[config.mk]
export PLATFORM = ihp-sg13g2
export DESIGN_NAME = channel_update_scheduler
export DESIGN_NICKNAME = d
export VERILOG_FILES = /design/src/rtl/channel_sched_pkg.sv /design/src/rtl/rr_pick.sv /design/src/rtl/channel_update_scheduler.sv
export SDC_FILE = /design/constraint.sdc
export NUM_CORES = 1
export LEC_CHECK = 0
export ABC_AREA = 0
export BUFFER_PORTS_ARGS = -buffer_cell sg13g2_buf_2
export CAP_MARGIN = 20
export CELL_PAD_IN_SITES_DETAIL_PLACEMENT = 1
export CELL_PAD_IN_SITES_GLOBAL_PLACEMENT = 2
export CORE_ASPECT_RATIO = 0.75
export CORE_MARGIN = 20
export CORE_UTILIZATION = 37
export CTS_CLUSTER_SIZE = 7
export DETAILED_ROUTE_END_ITERATION = 8
export PLACE_DENSITY_LB_ADDON = 0.3
export SYNTH_ARGS = -nofsm -noshare
export SYNTH_HDL_FRONTEND = slang
export SYNTH_SLANG_ARGS = --single-unit
[constraint.sdc]
create_clock -name clk -period 1.15 [get_ports clk]
set_input_delay 0 -clock clk [delete_from_list [all_inputs] [get_ports clk]]
set_output_delay 0 -clock clk [all_outputs]
set_load 0.05 [all_outputs]
[src/rtl/channel_sched_pkg.sv]
// channel_sched_pkg: scheduler state encoding, default widths and the step clamp
// shared by the channel update scheduler and its testbench-visible parameters.
package channel_sched_pkg;
  typedef enum logic [1:0] {IDLE, ISSUE, WAIT, COMMIT} state_t;
  localparam int NSEC_DEF = 4;
  localparam int DTW_DEF = 16;
  function automatic int unsigned clamp(input int unsigned v, input int unsigned lo, input int unsigned hi);
    return v < lo ? lo : (v > hi ? hi : v);
  endfunction
endpackage

[src/rtl/rr_pick.sv]
// rr_pick: round-robin select over a request vector, searching from last+1 and wrapping;
// returns a one-hot grant and the granted index.
module rr_pick #(
  parameter int N = 4,
  parameter int W = $clog2(N)
) (
  input  logic [N-1:0] req,
  input  logic [W-1:0] last,
  output logic [N-1:0] gnt,
  output logic [W-1:0] idx
);
  logic [W-1:0] j;
  always_comb begin
    gnt = '0;
    idx = '0;
    j = '0;
    // Walk from the farthest candidate back to the nearest so the nearest wins.
    for (int k = N; k >= 1; k--) begin
      j = W'((int'(last) + k) % N);
      if (req[j]) begin
        gnt = '0;
        gnt[j] = 1'b1;
        idx = j;
      end
    end
  end
endmodule

[src/rtl/channel_update_scheduler.sv]
// channel_update_scheduler: time-shares one PWL section evaluator among NSEC pole sections,
// driven by per-section step timers and forced restarts on input events.
module channel_update_scheduler
  import channel_sched_pkg::*;
#(
  parameter int          NSEC   = NSEC_DEF,
  parameter int          SECW   = $clog2(NSEC),
  parameter int          DTW    = DTW_DEF,
  parameter int unsigned DT_MIN = 1,
  parameter int unsigned DT_MAX = 65535
) (
  input  logic            clk,
  input  logic            rstn,
  input  logic            in_evt,
  output logic            req_valid,
  input  logic            req_ready,
  output logic [SECW-1:0] req_sec,
  output logic            req_restart,
  input  logic            eval_done,
  input  logic [DTW-1:0]  eval_dt,
  output logic            so_update,
  output logic            busy
);
  state_t state_q, state_d;
  logic [NSEC-1:0] pend_q, pend_d, rst_flag_q, rst_flag_d, gnt;
  logic [DTW-1:0] timer_q [NSEC];
  logic [DTW-1:0] timer_d [NSEC];
  logic [SECW-1:0] last_q, last_d, sel_q, sel_d, pick;
  logic valid_q, valid_d, restart_q, restart_d, so_q, so_d, busy_q, busy_d;
  logic grant, load, start;
  logic [DTW-1:0] dt_clamped;

  rr_pick #(.N(NSEC), .W(SECW)) u_pick (
    .req (pend_q),
    .last(last_q),
    .gnt (gnt),
    .idx (pick)
  );

  assign grant = state_q == ISSUE && valid_q && req_ready;
  assign load = state_q == WAIT && eval_done;
  assign start = state_q == IDLE && pend_q != '0;
  assign dt_clamped = DTW'(clamp(32'(eval_dt), DT_MIN, DT_MAX));

  // An event overrides every other update of a section in the same cycle.
  for (genvar i = 0; i < NSEC; i++) begin : g_sec
    logic mine;
    assign mine = sel_q == SECW'(i);
    assign timer_d[i] = in_evt ? '0 :
                        (load && mine) ? dt_clamped :
                        timer_q[i] != '0 ? timer_q[i] - DTW'(1) : timer_q[i];
    assign pend_d[i] = in_evt || timer_q[i] == DTW'(1) || (pend_q[i] && !(grant && mine));
    assign rst_flag_d[i] = in_evt || (rst_flag_q[i] && !(grant && mine));
  end

  always_ff @(posedge clk or negedge rstn) begin
    if (!rstn) begin
      state_q <= IDLE;
      pend_q <= '1;
      rst_flag_q <= '1;
      last_q <= SECW'(NSEC - 1);
      sel_q <= '0;
      valid_q <= 1'b0;
      restart_q <= 1'b0;
      so_q <= 1'b0;
      busy_q <= 1'b0;
      for (int k = 0; k < NSEC; k++) timer_q[k] <= '0;
    end else begin
      state_q <= state_d;
      pend_q <= pend_d;
      rst_flag_q <= rst_flag_d;
      last_q <= last_d;
      sel_q <= sel_d;
      valid_q <= valid_d;
      restart_q <= restart_d;
      so_q <= so_d;
      busy_q <= busy_d;
      timer_q <= timer_d;
    end
  end

  always_comb begin
    state_d = state_q == IDLE  ? (start ? ISSUE : IDLE) :
              state_q == ISSUE ? (grant ? WAIT : ISSUE) :
              state_q == WAIT  ? (eval_done ? COMMIT : WAIT) : IDLE;
  end

  // busy is registered from next-state values so it reads 0 while held in reset.
  always_comb begin
    valid_d = start || (state_q == ISSUE && !grant);
    sel_d = start ? pick : sel_q;
    restart_d = start ? |(gnt & rst_flag_q) : restart_q;
    last_d = grant ? sel_q : last_q;
    so_d = state_q == COMMIT && pend_q == '0;
    busy_d = pend_d != '0 || state_d != IDLE;
  end

  assign req_valid = valid_q;
  assign req_sec = sel_q;
  assign req_restart = restart_q;
  assign so_update = so_q;
  assign busy = busy_q;
endmodule

==> qor.txt, run 1 <==
ANT cells -> 0
GP Congestion -> 0.4805
H-tree levels -> 4
DP Area -> 9898 sq um
GRT overflow -> 0
Switching Share -> 31.58%
Setup TNS -> -8.792 ns
I/O Buffers -> 26
Synth Warn # -> 1
CTS Sinks -> 82
Synth top area cells -> dfrbpq_1 (45%), nor2_1 (7.9%), a21oi_1 (4.8%), nor3_1 (4.7%), o21ai_1 (3.2%)
Top cell type's share of synthesized area -> 45.00%
Failing checks -> max-fanout violations, negative setup slack
Total GRT Usage -> 8.323%
Status -> finished, violations left
Seq cells post-synth -> 82
Core Rows -> 34
Distinct cells, synth -> 35
Vias in the first global route -> 5311
CTS Root Cell -> buf_8
RSZ-0062 raised after global routing -> true
Clock Latency Late Sink -> 0.30 ns
Clock transition at the registers of the reported paths -> 0.03 ns
Count leader, synth -> nor2_1
Most used flip-flop cell after synthesis -> dfrbpq_1
CP max FO -> 3
CP Launch Type -> flop
CP Class -> flop to flop
Clock Power Share -> 21.1%
Area taken by multi-input logic gates -> 4491 sq um
Finished Cell Area -> 11770 sq um
1st-iter DRT viols -> 242
Final hold violations -> 0
Detail Placement HPWL -> 17490 um
DRC Markers -> 0
Critical Path RT -> 1.32 ns
Int Power -> 10.14 mW
Layout area overhead -> 31.85%
Worst rel slew slack -> 88.18%
Via density -> 6.279
Sw power -> 4.683 mW
Max_cap viols -> 0
Arr. time, crit path -> 1.55 ns
Leak pwr -> 709.1 nW
Worst min path class -> input pin to flop
Tcrit/Tclk final -> 119.6%
Final Setup Violations -> 66
Mapped Area -> 8927 sq um
Register Area -> 4026 sq um
Clock Path Buffers -> 2
Die H -> 174.5 um
PwrDens -> 1260 nW/um^2
# IOs -> 27
Die ar. -> 38280 sq um
Actual slew at the worst max-slew pin -> 0.2964 ns
Share of cells above drive strength 1 -> 19.52%
Worst VDD drop -> 27.16 mV
Synthesized area per cell -> 15.29 sq um
Mapped Nets -> 605
Final hold slack -> 0.09190 ns
Max-fanout violation count -> 1
Critical path endpoint category -> flop
Largest net degree at the start of global routing -> 17
Layout Skew -> 0.004085 ns
F_max -> 0.7268 GHz
Sequential Power Share -> 38.7%
Tot Pwr -> 14.83 mW
Cell taking the most area after synthesis -> dfrbpq_1
N_taps -> 0
Final WL -> 23970 um
Core ar. -> 23010 sq um
Via count -> 4954
Antenna viol nets, final -> 0
Initial core utilization -> 38.80%
Cts bufs inserted -> 17
Sequential share of the synthesized area -> 45.00%
Mapped Cells -> 584
Synth cell count leaders -> nor2_1 (97), dfrbpq_1 (82), a21oi_1 (47)
Drt wl/cell -> 30.38 um
Initial antenna violation count -> 0
Nets -> 798
DRT Pass-1 Iters -> 4
Final WS setup -> -0.2259 ns
CTS tree -> done
Fillers -> 1564
Final Critical Period -> 1.376 ns
Final Util -> 51.15%
Routed wl Metal4 -> 278 um
Slew Limit Fails -> 0
Routed Metal2 length -> 12580 um
First-pass GRT wire length -> 36550 um
Comb power frac -> 40.2%
WL Metal3 -> 11110 um
Die W -> 219.4 um
## routing by layer
layer	part of all wire [%]	global-route usage (%)	vias to the layer above
Metal4	1.2	0.06893	0
Metal1	-	-	2504
Metal5	0	0	-
Metal2	52	19.40	2388
Metal3	46	14.34	62
## state kept, by name, summed over array words and instances, names as in the netlist
| name | count |
|---|---|
| req_restart | 1 |
| last_q | 2 |
| rst_flag_q | 4 |
| req_valid | 1 |
| pend_q | 4 |
| req_sec | 2 |
| so_update | 1 |
| timer_q | 64 |
| busy | 1 |
| state_q | 2 |
## kinds of logic (layout without fill, tap and decap cells)
kind of cell / count (synthesis) / count (layout) / share of synthesized area (%)
buf+inv: 74 / 279 / 6.687
mux: 8 / 8 / 2.520
xor+xnor: 21 / 21 / 3.415
flops: 82 / 82 / 45.00
simple gates: 298 / 298 / 31.06
compound gates: 101 / 101 / 11.32
## worst max-delay path, cell delays in order, from the launching register on
cell	delay [ns]
dfrbpq_2	0.19
buf_8	0.08
nor2b_2	0.08
buf_2	0.12
nand4_1	0.15
buf_1	0.11
buf_1	0.06
buf_1	0.06
buf_1	0.07
buf_1	0.08
buf_1	0.07
buf_1	0.06
buf_2	0.07
a21oi_2	0.06
## final cells by class
cell class | instances | share of cell area, %
multi-input cells | 428 | 38.15
inverters | 28 | 1.310
repair buffers | 220 | 19.32
clock inverters | 14 | 0.6474
flip-flops and latches | 82 | 34.21
clock buffers | 17 | 6.367
## what timing repair did
action                                  CTS  global route
setup buffers                            24            29
resized for setup                        23            62
endpoints found under the setup margin   30            67
pin swaps                                14            14
hold buffers                             14             0
endpoints found under the hold margin    46             0
## per-stage QoR
step,setup WS (ns),std cells
final,-0.2259,789
after global routing,-0.3293,789
after CTS,-0.1428,770
after detailed placement,-0.2483,701
after global placement,-0.1473,701
after floorplan,0.005421,584
## final timing paths
kind | start | endpoint | slack [ns] | depth (start not counted)
max in group asynchronous | rstn | timer_q[49]$_DFFE_PN0P_ | 0.35 | 4
min in group asynchronous | rstn | timer_q[23]$_DFFE_PN0P_ | 0.31 | 2
setup / recovery | state_q[1]$_DFF_PN0_ | rst_flag_q[1]$_DFF_PN1_ | -0.23 | 13
hold / removal | eval_dt[11] | timer_q[43]$_DFFE_PN0P_ | 0.09 | 4
setup reg to reg | state_q[1]$_DFF_PN0_ | rst_flag_q[1]$_DFF_PN1_ | -0.23 | 13
hold reg to reg | timer_q[62]$_DFFE_PN0P_ | timer_q[62]$_DFFE_PN0P_ | 0.33 | 2
## placed cells by master (no fill, tap or decap), types with 4 or more instances in the layout
| cell | Yosys | layout |
|---|---|---|
| a21oi_2 | 0 | 7 |
| or4_1 | 7 | 7 |
| nor2_1 | 97 | 91 |
| a221oi_1 | 11 | 11 |
| a22oi_1 | 5 | 5 |
| nand3_1 | 9 | 9 |
| and2_1 | 9 | 7 |
| nor2_2 | 4 | 10 |
| a21oi_1 | 47 | 40 |
| nand3b_1 | 4 | 4 |
| buf_2 | 7 | 47 |
| xnor2_1 | 14 | 14 |
| nand4_1 | 17 | 17 |
| dfrbpq_1 | 82 | 77 |
| inv_1 | 28 | 41 |
| buf_16 | 0 | 16 |
| o21ai_1 | 31 | 31 |
| or2_1 | 6 | 4 |
| nor4_2 | 7 | 9 |
| mux4_1 | 4 | 4 |
| nor3_1 | 46 | 35 |
| and3_1 | 14 | 14 |
| buf_8 | 2 | 25 |
| and4_1 | 4 | 4 |
| nor3_2 | 3 | 14 |
| buf_1 | 28 | 125 |
| buf_4 | 9 | 10 |
| dfrbpq_2 | 0 | 5 |
| dlygate4sd3_1 | 0 | 14 |
| nand2b_1 | 13 | 13 |
| mux2_1 | 4 | 4 |
| xor2_1 | 7 | 7 |
| a21o_1 | 7 | 5 |
| nor2b_1 | 8 | 8 |
| nor4_1 | 13 | 11 |
| nand2_1 | 34 | 33 |
## power by group through the flow
stage	Combinational [mW]	Sequential (mW)	Clock, mW
finish	5.97	5.73	3.13
global route	6.54	5.82	3.26
CTS	5.46	5.72	3.16
detailed placement	5.18	5.74	0
global placement	5.00	5.71	0
floorplan	3.63	5.63	0
No activity file was read; power rests on OpenSTA's default activity.
==> inputs of run 2 (changes only) <==
--- a/config.mk
+++ b/config.mk
@@ -12,9 +12,10 @@
 export CELL_PAD_IN_SITES_GLOBAL_PLACEMENT = 2
 export CORE_ASPECT_RATIO = 0.75
 export CORE_MARGIN = 20
-export CORE_UTILIZATION = 37
+export CORE_UTILIZATION = 40
 export CTS_CLUSTER_SIZE = 7
 export DETAILED_ROUTE_END_ITERATION = 8
+export MAX_ROUTING_LAYER = Metal4
 export PLACE_DENSITY_LB_ADDON = 0.3
 export SYNTH_ARGS = -nofsm -noshare
 export SYNTH_HDL_FRONTEND = slang
==> constraint.sdc (replaced) <==
create_clock -name clk -period 1.7 [get_ports clk]
set_input_delay 0 -clock clk [delete_from_list [all_inputs] [get_ports clk]]
set_output_delay 0 -clock clk [all_outputs]
set_load 0.05 [all_outputs]
==> run 2 against run 1 <==
Effect of this change:
- sequential cell count is the same
- sequential power shrank 32%
- the run ends with max-fanout violations unresolved
- sequential share of layout area grew 5.0 points
- die area shrank 6.0%
==> qor.txt, run 2 (synthesis results as in run 1) <==
Status -> finished, violations left
Failing checks -> max-fanout violations
Most frequent CP cell -> buf_2
Setup TNS -> 0 ns
Die ar. -> 35990 sq um
Cts bufs inserted -> 17
Detail Placement HPWL -> 15770 um
Crit-path cells -> nand3b_1, buf_2, nor2_2, buf_2, buf_2, nand2_1, a21oi_1, dlygate4sd3_1
Die H -> 169.4 um
Total GRT Usage -> 10.96%
N_taps -> 0
Routed Metal2 length -> 10300 um
Sw power -> 2.808 mW
CTS tree -> done
Sequential Power Share -> 43.1%
CP max FO -> 8
Slowest CP cell -> dlygate4sd3_1
Via density -> 6.515
DRC Markers -> 0
Top reg by flops -> timer_q
WL Metal3 -> 9619 um
Comb power frac -> 34.0%
First-pass GRT wire length -> 32390 um
Clock Latency Late Sink -> 0.29 ns
Routed wl Metal4 -> 551 um
I/O Buffers -> 26
Final WL -> 20470 um
H-tree levels -> 4
CTS Sinks -> 82
Tcrit/Tclk final -> 92.82%
Core ar. -> 21500 sq um
Largest register FFs -> 64
Clock transition at the registers of the reported paths -> 0.03 ns
Final hold violations -> 0
Initial antenna violation count -> 0
CP Class -> flop to flop
Critical Path RT -> 1.88 ns
Share of cells above drive strength 1 -> 9.281%
Worst rel slew slack -> 85.36%
Final Setup Violations -> 0
Core Rows -> 33
Tot Pwr -> 9.092 mW
RSZ-0062 raised after global routing -> false
Setup WS pre-CTS -> 0.1435 ns
DRT Pass-1 Iters -> 4
R2r setup slk -> 0.12 ns
Drt wl/cell -> 30.64 um
1st-iter DRT viols -> 227
Worst path bufs/invs -> 4
Actual slew at the worst max-slew pin -> 0.3671 ns
Switching Share -> 30.89%
Worst VDD drop -> 22.13 mV
Largest stage delay on the critical path -> 0.39 ns
Critical path endpoint category -> flop
F_max -> 0.6337 GHz
Max-fanout violation count -> 1
Clock Power Share -> 22.9%
Commonest non-fill, non-tap cell in the layout -> nor2_1
CTS Root Cell -> buf_8
Final WS setup -> 0.1221 ns
Largest net degree at the start of global routing -> 17
Commonest non-fill, non-tap cells in the layout -> nor2_1 (97), dfrbpq_1 (82), buf_1 (51)
PwrDens -> 886.9 nW/um^2
Biggest regs -> timer_q (64), pend_q (4), rst_flag_q (4)
Antenna viol nets, final -> 0
ANT cells -> 0
Vias in the first global route -> 4763
Max_cap viols -> 0
Worst min path class -> input pin to flop
Slew Limit Fails -> 0
GRT overflow -> 0
Int Power -> 6.282 mW
Layout Skew -> 0.002587 ns
Initial core utilization -> 41.53%
GP Congestion -> 0.5839
Largest delay share family, worst path -> buffers and inverters
Arr. time, crit path -> 1.75 ns
Nets -> 677
# IOs -> 27
Leak pwr -> 703.9 nW
Via count -> 4352
Clock Path Buffers -> 2
Final Critical Period -> 1.578 ns
Layout area overhead -> 14.84%
CP Launch Type -> flop
Die W -> 212.5 um
## run 2: changes by cell type in the layout (fill, tap and decap cells not counted), moves of 7 or more
cell,delta
buf_1,-74
nor3_1,+11
buf_8,-24
buf_4,-10
nor3_2,-11
buf_2,-18
a21oi_2,-7
a21oi_1,+7
## run 2: worst reg2reg max path, stage delays in order (launching register included)
cell	delay, ns
dfrbpq_1	0.25
nand3b_1	0.15
buf_2	0.16
nor2_2	0.11
buf_2	0.13
buf_2	0.11
nand2_1	0.08
a21oi_1	0.09
dlygate4sd3_1	0.39
## run 2: worst paths after layout
check | cells after the start | startpoint | endpoint
min in group asynchronous | 2 | rstn | timer_q[63]$_DFFE_PN0P_
max | 8 | state_q[1]$_DFF_PN0_ | timer_q[19]$_DFFE_PN0P_
max reg2reg | 8 | state_q[1]$_DFF_PN0_ | timer_q[19]$_DFFE_PN0P_
max in group asynchronous | 4 | rstn | timer_q[35]$_DFFE_PN0P_
min | 4 | req_ready | rst_flag_q[2]$_DFF_PN1_
min reg2reg | 2 | timer_q[31]$_DFFE_PN0P_ | timer_q[31]$_DFFE_PN0P_
## run 2: per-layer routing
| metal | global-route usage (%) | share of wire, % |
|---|---|---|
| Metal2 | 18.48 | 50 |
| Metal5 | - | 0 |
| Metal3 | 13.41 | 47 |
| Metal4 | 0.2372 | 2.7 |
## run 2: area by class of cell
cell class,count,area (sq um)
fill,1455,11240
multi-input combinational,428,4313
sequential,82,4017
timing repair buffer,99,943.5
clock buffer,17,749.3
inverter,28,152.4
clock inverter,14,76.20
## run 2: power by group through the flow
stage | Combinational (mW) | Clock, mW | Sequential, mW
after global placement | 2.93 | 0 | 3.90
after CTS | 3.08 | 2.11 | 3.91
after global routing | 3.43 | 2.19 | 3.97
after detailed placement | 3.02 | 0 | 3.93
after floorplan | 2.44 | 0 | 3.80
final | 3.09 | 2.08 | 3.92
## run 2: metrics by stage
| stage | utilization, % | hold WS [ns] | instance area [sq um] | cells |
|---|---|---|---|---|
| after global routing | 47.69 | 0.1338 | 10250 | 668 |
| after detailed placement | 42.38 | 0.1865 | 9110 | 618 |
| after global placement | 42.38 | 0.1835 | 9110 | 618 |
| after CTS | 47.67 | 0.09133 | 10250 | 668 |
| after floorplan | - | 0.09701 | 8927 | 584 |
| final | 47.69 | 0.09270 | 10250 | 668 |
## run 2: timing repair
item,4_1_cts,5_1_grt
setup buffers,0,0
gates resized for setup,0,3
endpoints found under the setup margin,0,3
hold buffers,19,0
hold endpoints to repair,53,0
==> inputs of run 3 (changes only) <==
--- a/config.mk
+++ b/config.mk
@@ -12,7 +12,7 @@
 export CELL_PAD_IN_SITES_GLOBAL_PLACEMENT = 2
 export CORE_ASPECT_RATIO = 0.75
 export CORE_MARGIN = 20
-export CORE_UTILIZATION = 40
+export CORE_UTILIZATION = 44
 export CTS_CLUSTER_SIZE = 7
 export DETAILED_ROUTE_END_ITERATION = 8
 export MAX_ROUTING_LAYER = Metal4
==> run 3 against run 2 <==
Effect of this change:
- the run still ends with max-fanout violations unresolved
- via count is 1.0% higher
- critical path depth fell by 2
- largest power group unchanged
- die area fell by 7.2%
- clock power hardly changed
- sequential cell count unchanged
- critical path type unchanged
==> qor.txt, run 3 (synthesis results as in run 1) <==
GRT overflow -> 0
H-tree levels -> 4
Clock Power Share -> 23.2%
Top reg by flops -> timer_q
Critical path endpoint -> timer_q[15]$_DFFE_PN0P_
I/O Buffers -> 26
First-pass GRT wire length -> 31890 um
Arr. time, crit path -> 1.72 ns
GP Congestion -> 0.5849
WL Metal3 -> 9485 um
Clock Path Buffers -> 2
R2r setup slk -> 0.16 ns
Core ar. -> 19240 sq um
Comb power frac -> 33.6%
Via count -> 4396
Die W -> 204.5 um
Nets -> 678
Sw power -> 2.765 mW
Largest net degree at the start of global routing -> 17
Layout Skew -> 0.006449 ns
Finished Cell Area -> 10260 sq um
Final WL -> 20320 um
DP Area -> 9123 sq um
Slew Limit Fails -> 0
Via density -> 6.571
Leak pwr -> 556.0 nW
Setup TNS -> 0 ns
Int Power -> 6.276 mW
Detail Placement HPWL -> 15560 um
Clock transition at the registers of the reported paths -> 0.03 ns
Worst min path class -> input pin to flop
Reg2Reg Depth -> 6
Failing checks -> max-fanout violations
Core Rows -> 31
Biggest regs -> timer_q (64), pend_q (4), rst_flag_q (4)
Drt wl/cell -> 30.37 um
Die ar. -> 33400 sq um
RSZ-0062 raised after global routing -> false
Routed Metal2 length -> 10360 um
Worst VDD drop -> 8.988 mV
Largest register FFs -> 64
Top Layer Used -> Metal4
ANT cells -> 0
Die H -> 163.4 um
Final hold slack -> 0.1089 ns
Worst rel slew slack -> 83.82%
Critical Path RT -> 1.88 ns
Cts bufs inserted -> 17
Antenna viol nets, final -> 0
1st-iter DRT viols -> 229
Share of cells above drive strength 1 -> 9.268%
Worst Setup SP -> timer_q[2]$_DFFE_PN0P_
# IOs -> 27
DRC Markers -> 0
Sequential Power Share -> 43.3%
Worst r2r src -> timer_q[2]$_DFFE_PN0P_
Max_cap viols -> 0
CP max FO -> 6
Final Critical Period -> 1.543 ns
CP Launch Type -> flop
Reg-to-reg endpoint -> timer_q[15]$_DFFE_PN0P_
CP Class -> flop to flop
PwrDens -> 881.3 nW/um^2
Initial core utilization -> 46.41%
Actual slew at the worst max-slew pin -> 0.4058 ns
F_max -> 0.6482 GHz
Tcrit/Tclk final -> 90.75%
Layout area overhead -> 14.92%
Status -> finished, violations left
Commonest non-fill, non-tap cell in the layout -> nor2_1
CTS Sinks -> 82
Commonest non-fill, non-tap cells in the layout -> nor2_1 (97), dfrbpq_1 (82), buf_1 (52)
Switching Share -> 30.58%
DRT Pass-1 Iters -> 4
Clock Latency Late Sink -> 0.30 ns
N_taps -> 0
Vias in the first global route -> 4758
Critical path endpoint category -> flop
Initial antenna violation count -> 0
CTS tree -> done
Final Setup Violations -> 0
Final hold violations -> 0
Max-fanout violation count -> 1
Total GRT Usage -> 11.67%
Routed wl Metal4 -> 476 um
CTS Root Cell -> buf_8
## run 3: how the worst min path moves through the flow
stage          startpoint                       to  slack [ns]  cells after the start
2_1_floorplan        rstn           busy$_DFF_PN0_         0.1                      0
3_3_place_gp       in_evt  timer_q[15]$_DFFE_PN0P_        0.21                      2
3_5_place_dp       in_evt  timer_q[15]$_DFFE_PN0P_        0.21                      2
4_1_cts         req_ready  rst_flag_q[2]$_DFF_PN1_         0.1                      4
5_1_grt        eval_dt[0]  timer_q[16]$_DFFE_PN0P_        0.11                      4
6_report        req_ready  rst_flag_q[2]$_DFF_PN1_        0.11                      4
## run 3: worst max-delay path, cell delays in order (launching register included)
cell and delay, ns:
dfrbpq_1 0.22, nor4_2 0.26, nand3_1 0.24, nor3_1 0.14, nand3b_1 0.11, a21oi_1 0.07
dlygate4sd3_1 0.38
## run 3: area by class of cell
class                   count  area (sq um)
clock buffers              17         749.3
fillers                  1290          8978
flip-flops and latches     82          4017
repair buffers            100         950.7
inverters                  28         152.4
multi-input cells         428          4313
clock inverters            14         76.20
## run 3: power groups by stage
stage          combinational (mW)  clock [mW]  sequential, mW
2_1_floorplan                2.44           0            3.80
3_3_place_gp                 2.88           0            3.90
3_5_place_dp                 2.96           0            3.93
4_1_cts                      3.02        2.12            3.91
5_1_grt                      3.37        2.20            3.98
6_report                     3.04        2.09            3.91
## run 3: what timing repair did
action | 4_1_cts | 5_1_grt
setup buffers | 0 | 0
hold buffers | 19 | 0
gates resized for setup | 0 | 0
endpoints found under the hold margin | 55 | 0
## run 3: metrics by stage
stage	worst slack [ns]	utilization, %	total power, mW	std cells
final	0.1573	53.33	9.041	669
after global routing	0.03042	53.33	9.543	669
after CTS	0.1592	53.33	9.054	669
after detailed placement	0.2380	47.43	6.889	619
after global placement	0.1868	47.43	6.783	619
after floorplan	0.4153	-	6.242	584
## run 3: routing by layer
metal | up-vias | track usage (%)
Metal5 | - | -
Metal1 | 2256 | -
Metal3 | 76 | 14.07
Metal4 | 0 | 0
Metal2 | 2064 | 20.16
